$ cat config.mk
export PLATFORM = ihp-sg13g2
export DESIGN_NAME = hub_arbiter
export DESIGN_NICKNAME = d
export VERILOG_FILES = /design/src/rtl/hub_arbiter.sv
export SDC_FILE = /design/constraint.sdc
export NUM_CORES = 1
export LEC_CHECK = 0
export BUFFER_PORTS_ARGS = -buffer_cell sg13g2_buf_2
export CAP_MARGIN = 25
export CORE_UTILIZATION = 62
export CTS_CLUSTER_SIZE = 4
export DETAILED_ROUTE_END_ITERATION = 12
export PLACE_DENSITY = 0.83
export SLEW_MARGIN = 20
export SYNTH_ARGS = -nofsm -noshare
export SYNTH_HDL_FRONTEND = slang
export SYNTH_SLANG_ARGS = --single-unit
$ cat constraint.sdc
create_clock -name clk -period 1.7 [get_ports clk]
set_input_delay 0.34 -clock clk [delete_from_list [all_inputs] [get_ports clk]]
set_output_delay 0.34 -clock clk [all_outputs]
set_load 0.02 [all_outputs]
$ cat src/rtl/hub_arbiter.sv
// hub_arbiter: shared repeat-bus arbiter for a three-port hub.
// Grants the bus round-robin to an armed requesting port, watches the owner's
// frame for a clean end, a collision or a jabber overrun, then runs a jam
// burst and/or an inter-frame gap before arbitrating again. All outputs are
// registered.

module hub_arbiter #(
  parameter int JAM_CYCLES = 4,
  parameter int GAP_CYCLES = 12,
  parameter int MAX_FRAME  = 1518
) (
  input  logic       clk,
  input  logic       reset,
  input  logic [2:0] req,
  output logic [2:0] grant,
  output logic       bus_busy,
  output logic       collision,
  output logic       jabber,
  output logic       jam,
  output logic       frame_done
);

  // Byte counter must hold MAX_FRAME itself without wrapping.
  localparam int CNT_W   = $clog2(MAX_FRAME + 1);
  // One timer serves both JAM and GAP; it only needs to reach the longer one minus 1.
  localparam int TMR_MAX = (JAM_CYCLES > GAP_CYCLES) ? JAM_CYCLES : GAP_CYCLES;
  localparam int TMR_W   = (TMR_MAX > 1) ? $clog2(TMR_MAX) : 1;

  typedef enum logic [1:0] {
    ST_IDLE  = 2'd0,
    ST_GRANT = 2'd1,
    ST_JAM   = 2'd2,
    ST_GAP   = 2'd3
  } state_t;

  state_t           state_r, state_next;
  logic [2:0]       grant_r, grant_next;
  logic             bus_busy_r, bus_busy_next;
  logic             collision_r, collision_next;
  logic             jabber_r, jabber_next;
  logic             jam_r, jam_next;
  logic             frame_done_r, frame_done_next;
  logic [CNT_W-1:0] byte_cnt_r, byte_cnt_next;
  logic [TMR_W-1:0] tmr_r, tmr_next;
  logic [1:0]       last_grant_r, last_grant_next;
  logic [2:0]       armed_r, armed_next;

  logic [2:0]       eligible_s;
  logic [2:0]       pick_s;
  logic [2:0]       disarm_s;
  logic             owner_req_s;
  logic             other_req_s;

  // Round-robin pick: search starts at the port after the last granted one.
  function automatic logic [2:0] rr_pick(input logic [2:0] elig, input logic [1:0] last);
    logic [2:0] res;
    res = 3'b000;
    case (last)
      2'd0: begin
        if (elig[1])      res = 3'b010;
        else if (elig[2]) res = 3'b100;
        else if (elig[0]) res = 3'b001;
        else              res = 3'b000;
      end
      2'd1: begin
        if (elig[2])      res = 3'b100;
        else if (elig[0]) res = 3'b001;
        else if (elig[1]) res = 3'b010;
        else              res = 3'b000;
      end
      default: begin
        if (elig[0])      res = 3'b001;
        else if (elig[1]) res = 3'b010;
        else if (elig[2]) res = 3'b100;
        else              res = 3'b000;
      end
    endcase
    return res;
  endfunction

  // One-hot grant to port index (0 = port1).
  function automatic logic [1:0] onehot_idx(input logic [2:0] oh);
    logic [1:0] idx;
    case (oh)
      3'b010:  idx = 2'd1;
      3'b100:  idx = 2'd2;
      default: idx = 2'd0;
    endcase
    return idx;
  endfunction

  assign eligible_s  = armed_r & req;
  assign pick_s      = rr_pick(eligible_s, last_grant_r);
  assign owner_req_s = |(req & grant_r);
  assign other_req_s = |(req & ~grant_r);

  // Next-state, next-output and arming logic for the arbiter FSM.
  always_comb begin
    state_next      = state_r;
    grant_next      = grant_r;
    bus_busy_next   = bus_busy_r;
    collision_next  = 1'b0;
    jabber_next     = 1'b0;
    jam_next        = jam_r;
    frame_done_next = 1'b0;
    byte_cnt_next   = byte_cnt_r;
    tmr_next        = tmr_r;
    last_grant_next = last_grant_r;
    disarm_s        = 3'b000;

    case (state_r)
      ST_IDLE: begin
        if (|eligible_s) begin
          grant_next      = pick_s;
          last_grant_next = onehot_idx(pick_s);
          disarm_s        = pick_s;
          byte_cnt_next   = {CNT_W{1'b0}};
          bus_busy_next   = 1'b1;
          state_next      = ST_GRANT;
        end else begin
          grant_next    = 3'b000;
          bus_busy_next = 1'b0;
        end
      end

      ST_GRANT: begin
        if (!owner_req_s) begin
          // Owner dropped: clean end, even if another port rose this cycle.
          frame_done_next = 1'b1;
          grant_next      = 3'b000;
          tmr_next        = {TMR_W{1'b0}};
          state_next      = ST_GAP;
        end else begin
          byte_cnt_next = byte_cnt_r + {{(CNT_W-1){1'b0}}, 1'b1};
          if (byte_cnt_r == CNT_W'(MAX_FRAME - 1)) begin
            // Jabber wins over a simultaneous collision.
            jabber_next = 1'b1;
            grant_next  = 3'b000;
            jam_next    = 1'b1;
            disarm_s    = req;
            tmr_next    = {TMR_W{1'b0}};
            state_next  = ST_JAM;
          end else if (other_req_s) begin
            collision_next = 1'b1;
            grant_next     = 3'b000;
            jam_next       = 1'b1;
            disarm_s       = req;
            tmr_next       = {TMR_W{1'b0}};
            state_next     = ST_JAM;
          end else begin
            state_next = ST_GRANT;
          end
        end
      end

      ST_JAM: begin
        if (tmr_r == TMR_W'(JAM_CYCLES - 1)) begin
          jam_next   = 1'b0;
          tmr_next   = {TMR_W{1'b0}};
          state_next = ST_GAP;
        end else begin
          tmr_next = tmr_r + {{(TMR_W-1){1'b0}}, 1'b1};
        end
      end

      ST_GAP: begin
        if (tmr_r == TMR_W'(GAP_CYCLES - 1)) begin
          bus_busy_next = 1'b0;
          tmr_next      = {TMR_W{1'b0}};
          state_next    = ST_IDLE;
        end else begin
          tmr_next = tmr_r + {{(TMR_W-1){1'b0}}, 1'b1};
        end
      end

      default: begin
        state_next    = ST_IDLE;
        grant_next    = 3'b000;
        bus_busy_next = 1'b0;
        jam_next      = 1'b0;
      end
    endcase

    // A port arms whenever it is seen idle; granting or colliding disarms it.
    armed_next = (armed_r | ~req) & ~disarm_s;
  end

  // State and registered-output flops; reset aborts any frame with no pulses.
  always_ff @(posedge clk or negedge reset) begin
    if (!reset) begin
      state_r      <= ST_IDLE;
      grant_r      <= 3'b000;
      bus_busy_r   <= 1'b0;
      collision_r  <= 1'b0;
      jabber_r     <= 1'b0;
      jam_r        <= 1'b0;
      frame_done_r <= 1'b0;
      byte_cnt_r   <= {CNT_W{1'b0}};
      tmr_r        <= {TMR_W{1'b0}};
      last_grant_r <= 2'd2;
      armed_r      <= 3'b000;
    end else begin
      state_r      <= state_next;
      grant_r      <= grant_next;
      bus_busy_r   <= bus_busy_next;
      collision_r  <= collision_next;
      jabber_r     <= jabber_next;
      jam_r        <= jam_next;
      frame_done_r <= frame_done_next;
      byte_cnt_r   <= byte_cnt_next;
      tmr_r        <= tmr_next;
      last_grant_r <= last_grant_next;
      armed_r      <= armed_next;
    end
  end

  assign grant      = grant_r;
  assign bus_busy   = bus_busy_r;
  assign collision  = collision_r;
  assign jabber     = jabber_r;
  assign jam        = jam_r;
  assign frame_done = frame_done_r;

endmodule

==> impl_metrics.py, run 1 <==
metrics = {
    "status": {
        "status": "completed",
    },
    "drt": {
        "post_drt_wl_per_cell_um": 24.6,
        "dr_wl_metal3_mm": 2.09,
        "drt-metal2-wl_mm": 2.39,
        "drc_errors": 0,
        "drtIter0Drc": 103,
        "vias_per_cell": 6.87,
        "dr_wl_metal4_um": 286,
        "ant_nets": 0,
        "dr.pass1.iters": 4,
        "wirelength_mm": 4.77,
        "num_vias": 1332,
    },
    "worst_setup_path": {
        "crit_type": "register to register",
        "required_ns": 1.81,
        "cp-start-kind": "register",
        "reg2reg_from": "byte_cnt_r[5]$_DFFE_PN0P_",
        "critical_path.max_fanout": 5,
        "startpoint": "byte_cnt_r[5]$_DFFE_PN0P_",
        "worstPathArrival_ns": 1.38,
        "end_kind": "register",
    },
    "timing": {
        "drv_fanout": 0,
        "tns_ns": 0,
        "worst_slew_pin_slew_ns": 0.281,
        "hold_viol_final": 0,
        "slew_viol_final": 0,
        "setup_viol": 0,
        "period_minus_slack_ns": 1.27,
        "max_freq_mhz": 789,
        "relSlewSlack": 0.888,
        "clock_skew_ns": 0.0115,
        "hold_ws_ns": 0.258,
        "rsz0062_at_grt": "no",
        "finalCritPeriodShare": 0.745,
    },
    "pwr": {
        "p_per_area_nw_per_um2": 629,
        "p_total_mw": 1.89,
        "ir_worst_vdd_v": 0.00386,
        "power.leakage_nw": 93.6,
    },
    "grt": {
        "globalRouteOverflowTotal": 0,
        "grt_pass1_wl_mm": 7.89,
        "metal2_usage": 0.193,
        "grt.metal3_usage": 0.0973,
        "grt_pass1_vias": 1337,
        "antenna_found_initial": 0,
        "grt_max_degree": 9,
        "use_metal4": 0.000934,
        "grt-busiest-layer": "Metal2",
        "grt.total_usage": 0.0694,
    },
    "place": {
        "dp.cells": 183,
        "hpwlAfterDp_mm": 3.62,
        "io_buffers": 12,
        "dpl_cell_area_um2": 2910,
        "place.gp.congestion": 0.467,
    },
    "finish": {
        "seq_area_um2": 1470,
        "area_growth_pct": 8.38,
        "drive_gt1_frac": 0.124,
        "multiInputGateArea_um2": 1230,
        "layout_commonest_cell": "dfrbpq_1",
        "fin_cells": 194,
        "num_antenna_cells": 0,
        "design_area_um2": 3000,
        "nNetsFinal": 199,
        "most-common-layout-cells": "dfrbpq_1 (30), buf_2 (22), nor2_1 (16), nand3_1 (14)",
        "n_fill_cell": 201,
    },
    "cts": {
        "tritoncts": "done",
        "clk_pin_slew_ns": 0.06,
        "cts_resized": 0,
        "cts_setup_buffers": 0,
        "cts_made_buffers": 9,
        "clk_latency_ns": 0.24,
        "cts.path.max_buffers": 2,
        "root_buffer": "buf_2",
        "cts_sinks": 30,
        "postCtsHoldBufs": 0,
        "htree_levels": 3,
    },
    "floorplanning": {
        "dieWidth_um": 102,
        "dieArea_um2": 10400,
        "taps": 0,
        "rows": 17,
        "start_util": 0.651,
        "dieHeight_um": 102,
        "pin_count": 13,
        "core_um2": 4260,
    },
    "synth": {
        "yosysUniqueCellTypes": 27,
        "syn_avg_cell_area_um2": 16.6,
        "syn_area_um2": 2770,
        "yosys_warnings": 1,
        "yosysSeqAreaShare": 0.530,
        "synthCells": 167,
        "ys_seq_elements": 30,
        "synth_nets": 172,
    },
    "worst_hold_path": {
        "hp-start": "req[1]",
        "hp-class": "input pin to register",
    },
    "job": {
        "drv_cap": 0,
    },
}
[kinds of logic (layout without fill, tap and decap cells)]
kind of cell,after synthesis,in the layout,share of synthesized area
buffers and inverters,12,39,0.0255
AOI/OAI and AO/OA,40,40,0.153
and+or+nand+nor,78,78,0.252
DFF,30,30,0.530
muxes,2,2,0.0131
xor gates and xnor gates,5,5,0.0262
[per-stage QoR]
| stage | utilization | setup WS (ns) |
|---|---|---|
| final | 0.706 | 0.433 |
| after global routing | 0.706 | 0.253 |
| after CTS | 0.706 | 0.430 |
| after detailed placement | 0.684 | 0.394 |
| after global placement | 0.684 | 0.436 |
| after floorplan | - | 0.622 |
[routing by layer]
layer | share of wire | vias up
Metal1 | - | 667
Metal4 | 0.060 | 0
Metal2 | 0.50 | 609
Metal5 | 0 | -
Metal3 | 0.44 | 56
[sequential cells by signal, summed over array words and instances (netlist names)]
| name | count |
|---|---|
| byte_cnt_r | 11 |
| tmr_r | 4 |
| armed_r | 3 |
| grant | 3 |
| last_grant_r | 2 |
| state_r | 2 |
| bus_busy | 1 |
| collision | 1 |
| frame_done | 1 |
| jabber | 1 |
| jam | 1 |
[synth_stat cells (all sizes together)]
master / number / area share
a21oi: 9 / 0.031
and2: 3 / 0.0098
a221oi: 1 / 0.0052
nand2b: 7 / 0.023
or2: 2 / 0.0065
nor2: 16 / 0.042
a22oi: 6 / 0.023
xor2: 2 / 0.010
nand4: 4 / 0.016
inv: 9 / 0.018
buf: 3 / 0.0079
dfrbpq: 30 / 0.53
and4: 1 / 0.0052
mux2: 2 / 0.013
and3: 1 / 0.0046
or3: 1 / 0.0046
a21o: 11 / 0.050
nor3: 9 / 0.029
nor4: 3 / 0.016
nand3: 14 / 0.046
o21ai: 13 / 0.043
nor2b: 2 / 0.0065
nand2: 13 / 0.034
xnor2: 3 / 0.016
nand3b: 2 / 0.0092
[report_power, final]
group / total (mW) / internal, mW / switching, mW
combinational: 0.377 / 0.170 / 0.207
sequential: 1.25 / 1.15 / 0.104
clock: 0.263 / 0.107 / 0.157
[critical path: stages (launching register included)]
cell and delay [ns]:
dfrbpq_1 0.23, nand3_1 0.17, nor4_1 0.23, a21oi_1 0.20
nor2_1 0.20, o21ai_1 0.11
[area by class of cell]
cell class | count | share of cell area
clock buffers | 9 | 0.0272
clock inverters | 2 | 0.00362
inverters | 9 | 0.0163
multi-input cells | 125 | 0.410
flip-flops and latches | 30 | 0.489
repair buffers | 19 | 0.0537
[path summary, 6_finish.rpt]
check                                             to  slack [ns]  cells past startpoint
max                             armed_r[0]$_DFF_PN0_        0.43                      5
min                             armed_r[1]$_DFF_PN0_        0.26                      2
max reg2reg                     armed_r[0]$_DFF_PN0_        0.43                      5
min reg2reg                byte_cnt_r[7]$_DFFE_PN0P_        0.32                      1
max in group asynchronous  byte_cnt_r[2]$_DFFE_PN0P_        0.92                      3
min in group asynchronous       armed_r[1]$_DFF_PN0_        0.33                      1
Note: power is estimated with default switching activity, not from simulation.
==> inputs of run 2 (changes only) <==
- CORE_UTILIZATION: 62 -> 53
- PLACE_DENSITY: 0.83 -> 0.75
- clock period: 1.7 -> 1.1 ns (I/O delays scaled with it)
==> run 2 against run 1 <==
Effect of this change:
- non-clock buffer count is 42 higher
- routed wire length is 10% higher
- highest routed layer unchanged
- critical path depth is 5 higher
- combinational power is 74% higher
- via count is 11% higher
- die area is 11% higher
- cell count is 22% higher
- the run now ends with setup timing unresolved
- flip-flop and latch count stayed put
- sequential power is 54% higher
- clock-buffer cell count stayed put
- clock power is 110% higher
- fmax is 9.7% higher
- largest cell class unchanged
==> impl_metrics.py, run 2 (synthesis results as in run 1) <==
metrics = {
    "drt": {
        "vias_per_cell": 6.25,
        "drt-metal2-wl_mm": 2.76,
        "dr.pass1.iters": 4,
        "post_drt_wl_per_cell_um": 22.3,
        "drc_errors": 0,
        "ant_nets": 0,
        "dr_wl_metal3_mm": 2.22,
        "drtIter0Drc": 116,
        "wirelength_mm": 5.26,
        "num_vias": 1475,
        "dr_wl_metal4_um": 276,
    },
    "finish": {
        "layout_commonest_cell": "buf_1",
        "n_fill_cell": 236,
        "largest-register": "byte_cnt_r",
        "reg_top3": "byte_cnt_r (11), tmr_r (4)",
        "utilization": 0.698,
        "nNetsFinal": 241,
        "fin_cells": 236,
        "largest_reg_flops": 11,
        "area_growth_pct": 23.4,
        "drive_gt1_frac": 0.157,
        "seq_area_um2": 1480,
        "multiInputGateArea_um2": 1260,
        "num_antenna_cells": 0,
        "most-common-layout-cells": "buf_1 (42), dfrbpq_1 (26), buf_2 (17), nor2_1 (16), nand3_1 (14)",
    },
    "cts": {
        "cts.path.max_buffers": 2,
        "cts_made_buffers": 9,
        "cts_sinks": 30,
        "root_buffer": "buf_4",
        "clk_pin_slew_ns": 0.04,
        "htree_levels": 3,
        "clk_latency_ns": 0.22,
        "tritoncts": "done",
    },
    "worst_setup_path": {
        "rr_endpoint": "byte_cnt_r[7]$_DFFE_PN0P_",
        "crit_chain": "buf_1, buf_1, buf_1, buf_1, buf_1, buf_1, buf_1, buf_2, nand4_1, o21ai_1",
        "critical_path.max_stage_delay_ns": 0.19,
        "ff2ff_setup_slack_ns": -0.06,
        "required_ns": 1.18,
        "reg2reg_from": "byte_cnt_r[5]$_DFFE_PN0P_",
        "cp_common_cell": "buf_1",
        "cp-start-kind": "register",
        "crit_type": "register to register",
        "end_kind": "register",
        "reg2regPathDepth": 10,
        "worstPathArrival_ns": 1.23,
        "critical_path.max_fanout": 4,
        "slowest_stage": "dfrbpq_2",
    },
    "floorplanning": {
        "dieHeight_um": 107,
        "rows": 18,
        "start_util": 0.566,
        "core_um2": 4900,
        "dieWidth_um": 107,
        "taps": 0,
        "dieArea_um2": 11500,
        "pin_count": 13,
    },
    "grt": {
        "grt.total_usage": 0.0687,
        "antenna_found_initial": 0,
        "grt_max_degree": 9,
        "grt_pass1_wl_mm": 8.57,
        "globalRouteOverflowTotal": 0,
        "grt_pass1_vias": 1459,
    },
    "timing": {
        "hold_viol_final": 0,
        "setup_viol": 2,
        "slew_viol_final": 0,
        "rsz0062_at_grt": "yes",
        "clock_skew_ns": 0.00576,
        "finalCritPeriodShare": 1.05,
        "drv_fanout": 0,
        "fin_ws_ns": -0.0555,
        "tns_ns": -0.0882,
        "period_minus_slack_ns": 1.16,
        "worst_slew_pin_slew_ns": 0.229,
        "relSlewSlack": 0.909,
        "max_freq_mhz": 865,
    },
    "place": {
        "io_buffers": 12,
        "place.gp.congestion": 0.477,
        "hpwlAfterDp_mm": 3.88,
        "dp.cells": 207,
    },
    "worst_hold_path": {
        "hp-start": "req[1]",
        "hold_end": "armed_r[1]$_DFF_PN0_",
        "hp-class": "input pin to register",
        "hold_depth": 2,
    },
    "pwr": {
        "ir_worst_vdd_v": 0.00602,
        "p_per_area_nw_per_um2": 917,
        "power.leakage_nw": 112,
    },
    "job": {
        "drv_cap": 0,
    },
    "status": {
        "violations": "setup timing",
        "status": "finished, violations left",
    },
}
run 2: cell count changes in the layout (fill, tap and decap cells not counted), sizes merged:
cell,delta
buf,+42
run 2: critical path: cells and delay by family, from the launching register on:
family                 cells  cell delay [ns]
AND/OR/NAND/NOR            1             0.14
buffers and inverters      8             0.57
flip-flops                 1             0.19
AO/OA/AOI/OAI              1             0.13
run 2: worst max path at each step:
| stage | from | endpoint |
|---|---|---|
| global placement | req[1] | byte_cnt_r[4]$_DFFE_PN0P_ |
| floorplan | byte_cnt_r[2]$_DFFE_PN0P_ | byte_cnt_r[10]$_DFFE_PN0P_ |
| finish | byte_cnt_r[5]$_DFFE_PN0P_ | byte_cnt_r[7]$_DFFE_PN0P_ |
| global route | byte_cnt_r[5]$_DFFE_PN0P_ | byte_cnt_r[6]$_DFFE_PN0P_ |
| detailed placement | byte_cnt_r[7]$_DFFE_PN0P_ | grant[1]$_DFFE_PN0P_ |
| CTS | byte_cnt_r[5]$_DFFE_PN0P_ | byte_cnt_r[10]$_DFFE_PN0P_ |
run 2: cell type report:
class | instances | share of cell area
clock buffers | 9 | 0.0382
repair buffers | 61 | 0.145
inverters | 9 | 0.0143
flip-flops and latches | 30 | 0.432
multi-input cells | 125 | 0.367
clock inverters | 2 | 0.00318
run 2: per-stage QoR:
stage / setup slack [ns] / total power [mW] / hold slack (ns) / cell area, µm²
floorplan: 0.0755 / 2.32 / 0.271 / 2770
global placement: 0.0267 / 2.53 / 0.285 / 3110
detailed placement: -0.0156 / 2.57 / 0.294 / 3110
CTS: -0.0138 / 3.13 / 0.164 / 3310
global route: -0.135 / 3.30 / 0.156 / 3420
finish: -0.0555 / 3.14 / 0.174 / 3420
run 2: what timing repair did:
item / in CTS / in global routing
setup buffers: 6 / 14
hold buffers: 0 / 0
gates resized for setup: 1 / 10
endpoints found under the hold margin: 0 / 0
setup endpoints to repair: 9 / 17
pin swaps: 2 / 11
run 2: metal layers:
| layer | part of all wire | global-route usage | vias to the layer above |
|---|---|---|---|
| Metal1 | - | - | 752 |
| Metal2 | 0.52 | 0.182 | 670 |
| Metal3 | 0.42 | 0.102 | 53 |
| Metal4 | 0.052 | 0 | 0 |
| Metal5 | 0 | 0 | - |
run 2: power breakdown:
| group | internal, mW | switching, mW |
|---|---|---|
| clock | 0.304 | 0.250 |
| combinational | 0.308 | 0.348 |
| sequential | 1.78 | 0.146 |
==> inputs of run 3 (changes only) <==
- RECOVER_POWER: default -> 100
==> run 3 against run 2 <==
Effect of this change:
- the flow still finishes with violations (setup timing)
- die area unchanged
- critical path depth unchanged
- via count up 0.27%
- critical path type unchanged
==> impl_metrics.py, run 3 (synthesis results as in run 1) <==
metrics = {
    "drt": {
        "ant_nets": 0,
        "drtIter0Drc": 99,
        "dr.pass1.iters": 4,
        "num_vias": 1479,
        "vias_per_cell": 6.27,
        "dr_wl_metal3_mm": 2.22,
        "drt-metal2-wl_mm": 2.76,
        "post_drt_wl_per_cell_um": 22.3,
        "highest_layer": "Metal4",
        "drc_errors": 0,
        "wirelength_mm": 5.26,
        "dr_wl_metal4_um": 288,
    },
    "floorplanning": {
        "taps": 0,
        "start_util": 0.566,
        "dieArea_um2": 11500,
        "pin_count": 13,
        "core_um2": 4900,
        "rows": 18,
        "dieWidth_um": 107,
        "dieHeight_um": 107,
    },
    "grt": {
        "grt.total_usage": 0.0687,
        "antenna_found_initial": 0,
        "grt_pass1_vias": 1459,
        "grt_pass1_wl_mm": 8.57,
        "globalRouteOverflowTotal": 0,
        "grt_max_degree": 9,
    },
    "worst_setup_path": {
        "critical_path.max_stage_delay_ns": 0.19,
        "critical_path.max_fanout": 4,
        "reg2reg_from": "byte_cnt_r[5]$_DFFE_PN0P_",
        "slowest_stage": "dfrbpq_2",
        "worstPathArrival_ns": 1.24,
        "reg2regPathDepth": 10,
        "end_kind": "register",
        "crit_type": "register to register",
        "cp-start-kind": "register",
        "ff2ff_setup_slack_ns": -0.06,
        "cp_common_cell": "buf_1",
        "rr_endpoint": "byte_cnt_r[7]$_DFFE_PN0P_",
        "crit_chain": "buf_1, buf_1, buf_1, buf_1, buf_1, buf_1, buf_1, buf_2, nand4_1, o21ai_1",
        "required_ns": 1.18,
    },
    "cts": {
        "clk_latency_ns": 0.22,
        "tritoncts": "done",
        "postCtsHoldBufs": 0,
        "root_buffer": "buf_4",
        "cts_sinks": 30,
        "htree_levels": 3,
        "cts_made_buffers": 9,
        "cts.path.max_buffers": 2,
        "clk_pin_slew_ns": 0.04,
    },
    "finish": {
        "seq_area_um2": 1480,
        "area_growth_pct": 21.9,
        "largest_reg_flops": 11,
        "reg_top3": "byte_cnt_r (11), tmr_r (4)",
        "fin_cells": 236,
        "num_antenna_cells": 0,
        "drive_gt1_frac": 0.110,
        "utilization": 0.690,
        "most-common-layout-cells": "buf_1 (53), dfrbpq_1 (26), nor2_1 (16), nand3_1 (14)",
        "nNetsFinal": 241,
        "layout_commonest_cell": "buf_1",
        "multiInputGateArea_um2": 1260,
        "n_fill_cell": 238,
        "largest-register": "byte_cnt_r",
    },
    "timing": {
        "slew_viol_final": 0,
        "setup_viol": 3,
        "rsz0062_at_grt": "yes",
        "drv_fanout": 0,
        "max_freq_mhz": 863,
        "hold_viol_final": 0,
        "worst_slew_pin_slew_ns": 0.230,
        "relSlewSlack": 0.908,
        "finalCritPeriodShare": 1.05,
        "fin_ws_ns": -0.0586,
        "clock_skew_ns": 0.00551,
        "period_minus_slack_ns": 1.16,
    },
    "pwr": {
        "power.leakage_nw": 113,
        "p_per_area_nw_per_um2": 922,
        "ir_worst_vdd_v": 0.00601,
    },
    "worst_hold_path": {
        "hp-start": "req[1]",
        "hold_depth": 2,
        "hold_end": "armed_r[1]$_DFF_PN0_",
        "hp-class": "input pin to register",
    },
    "place": {
        "hpwlAfterDp_mm": 3.88,
        "dp.cells": 207,
        "place.gp.congestion": 0.477,
        "io_buffers": 12,
    },
    "status": {
        "violations": "setup timing",
        "status": "finished, violations left",
    },
    "job": {
        "drv_cap": 0,
    },
}
==> run 3: cell count changes in the layout (fill, tap and decap cells not counted) <==
cell   delta
buf_1    +11
buf_2     -9
buf_4     -1
buf_8     -1
==> run 3: what timing repair did <==
item,CTS,global route
endpoints found under the hold margin,0,0
endpoints found under the setup margin,9,17
gates resized for setup,1,10
pin swaps,2,11
setup buffers,6,14
==> run 3: through the flow <==
step / instance area (µm²) / power [mW] / hold WS [ns] / setup slack, ns / setup TNS [ns]
floorplan: 2770 / 2.32 / 0.271 / 0.0755 / 0
finish: 3380 / 3.12 / 0.173 / -0.0586 / -0.0958
global route: 3380 / 3.28 / 0.156 / -0.135 / -1.29
detailed placement: 3110 / 2.57 / 0.294 / -0.0156 / -0.0543
CTS: 3310 / 3.13 / 0.164 / -0.0138 / -0.0138
global placement: 3110 / 2.53 / 0.285 / 0.0267 / 0
==> run 3: power by group <==
part	switching [mW]	internal, mW	total (mW)
sequential	0.146	1.78	1.93
combinational	0.348	0.289	0.637
clock	0.248	0.303	0.551
total	0.742	2.37	3.12
==> run 3: how the worst max path moves through the flow <==
stage | from | end | slack (ns)
after CTS | byte_cnt_r[5]$_DFFE_PN0P_ | byte_cnt_r[10]$_DFFE_PN0P_ | -0.01
after floorplan | byte_cnt_r[2]$_DFFE_PN0P_ | byte_cnt_r[10]$_DFFE_PN0P_ | 0.08
after detailed placement | byte_cnt_r[7]$_DFFE_PN0P_ | grant[1]$_DFFE_PN0P_ | -0.02
after global routing | byte_cnt_r[5]$_DFFE_PN0P_ | byte_cnt_r[6]$_DFFE_PN0P_ | -0.14
final | byte_cnt_r[5]$_DFFE_PN0P_ | byte_cnt_r[7]$_DFFE_PN0P_ | -0.06
after global placement | req[1] | byte_cnt_r[4]$_DFFE_PN0P_ | 0.03
==> run 3: layout make-up <==
class,instances,area share
flip-flops and latches,30,0.437
repair buffers,61,0.135
clock inverters,2,0.00322
clock buffers,9,0.0386
multi-input cells,125,0.371
inverters,9,0.0145
==> run 3: critical path, delay by kind of cell (launching register included) <==
family                 cells  cell delay (ns)
AND/OR/NAND/NOR            1             0.14
buffers and inverters      8             0.57
flip-flops                 1             0.19
AO/OA/AOI/OAI              1             0.13
==> run 3: routing by layer <==
layer,vias to the layer above,GRT usage
Metal3,57,0.102
Metal2,671,0.182
Metal1,751,-
Metal5,-,0
Metal4,0,0
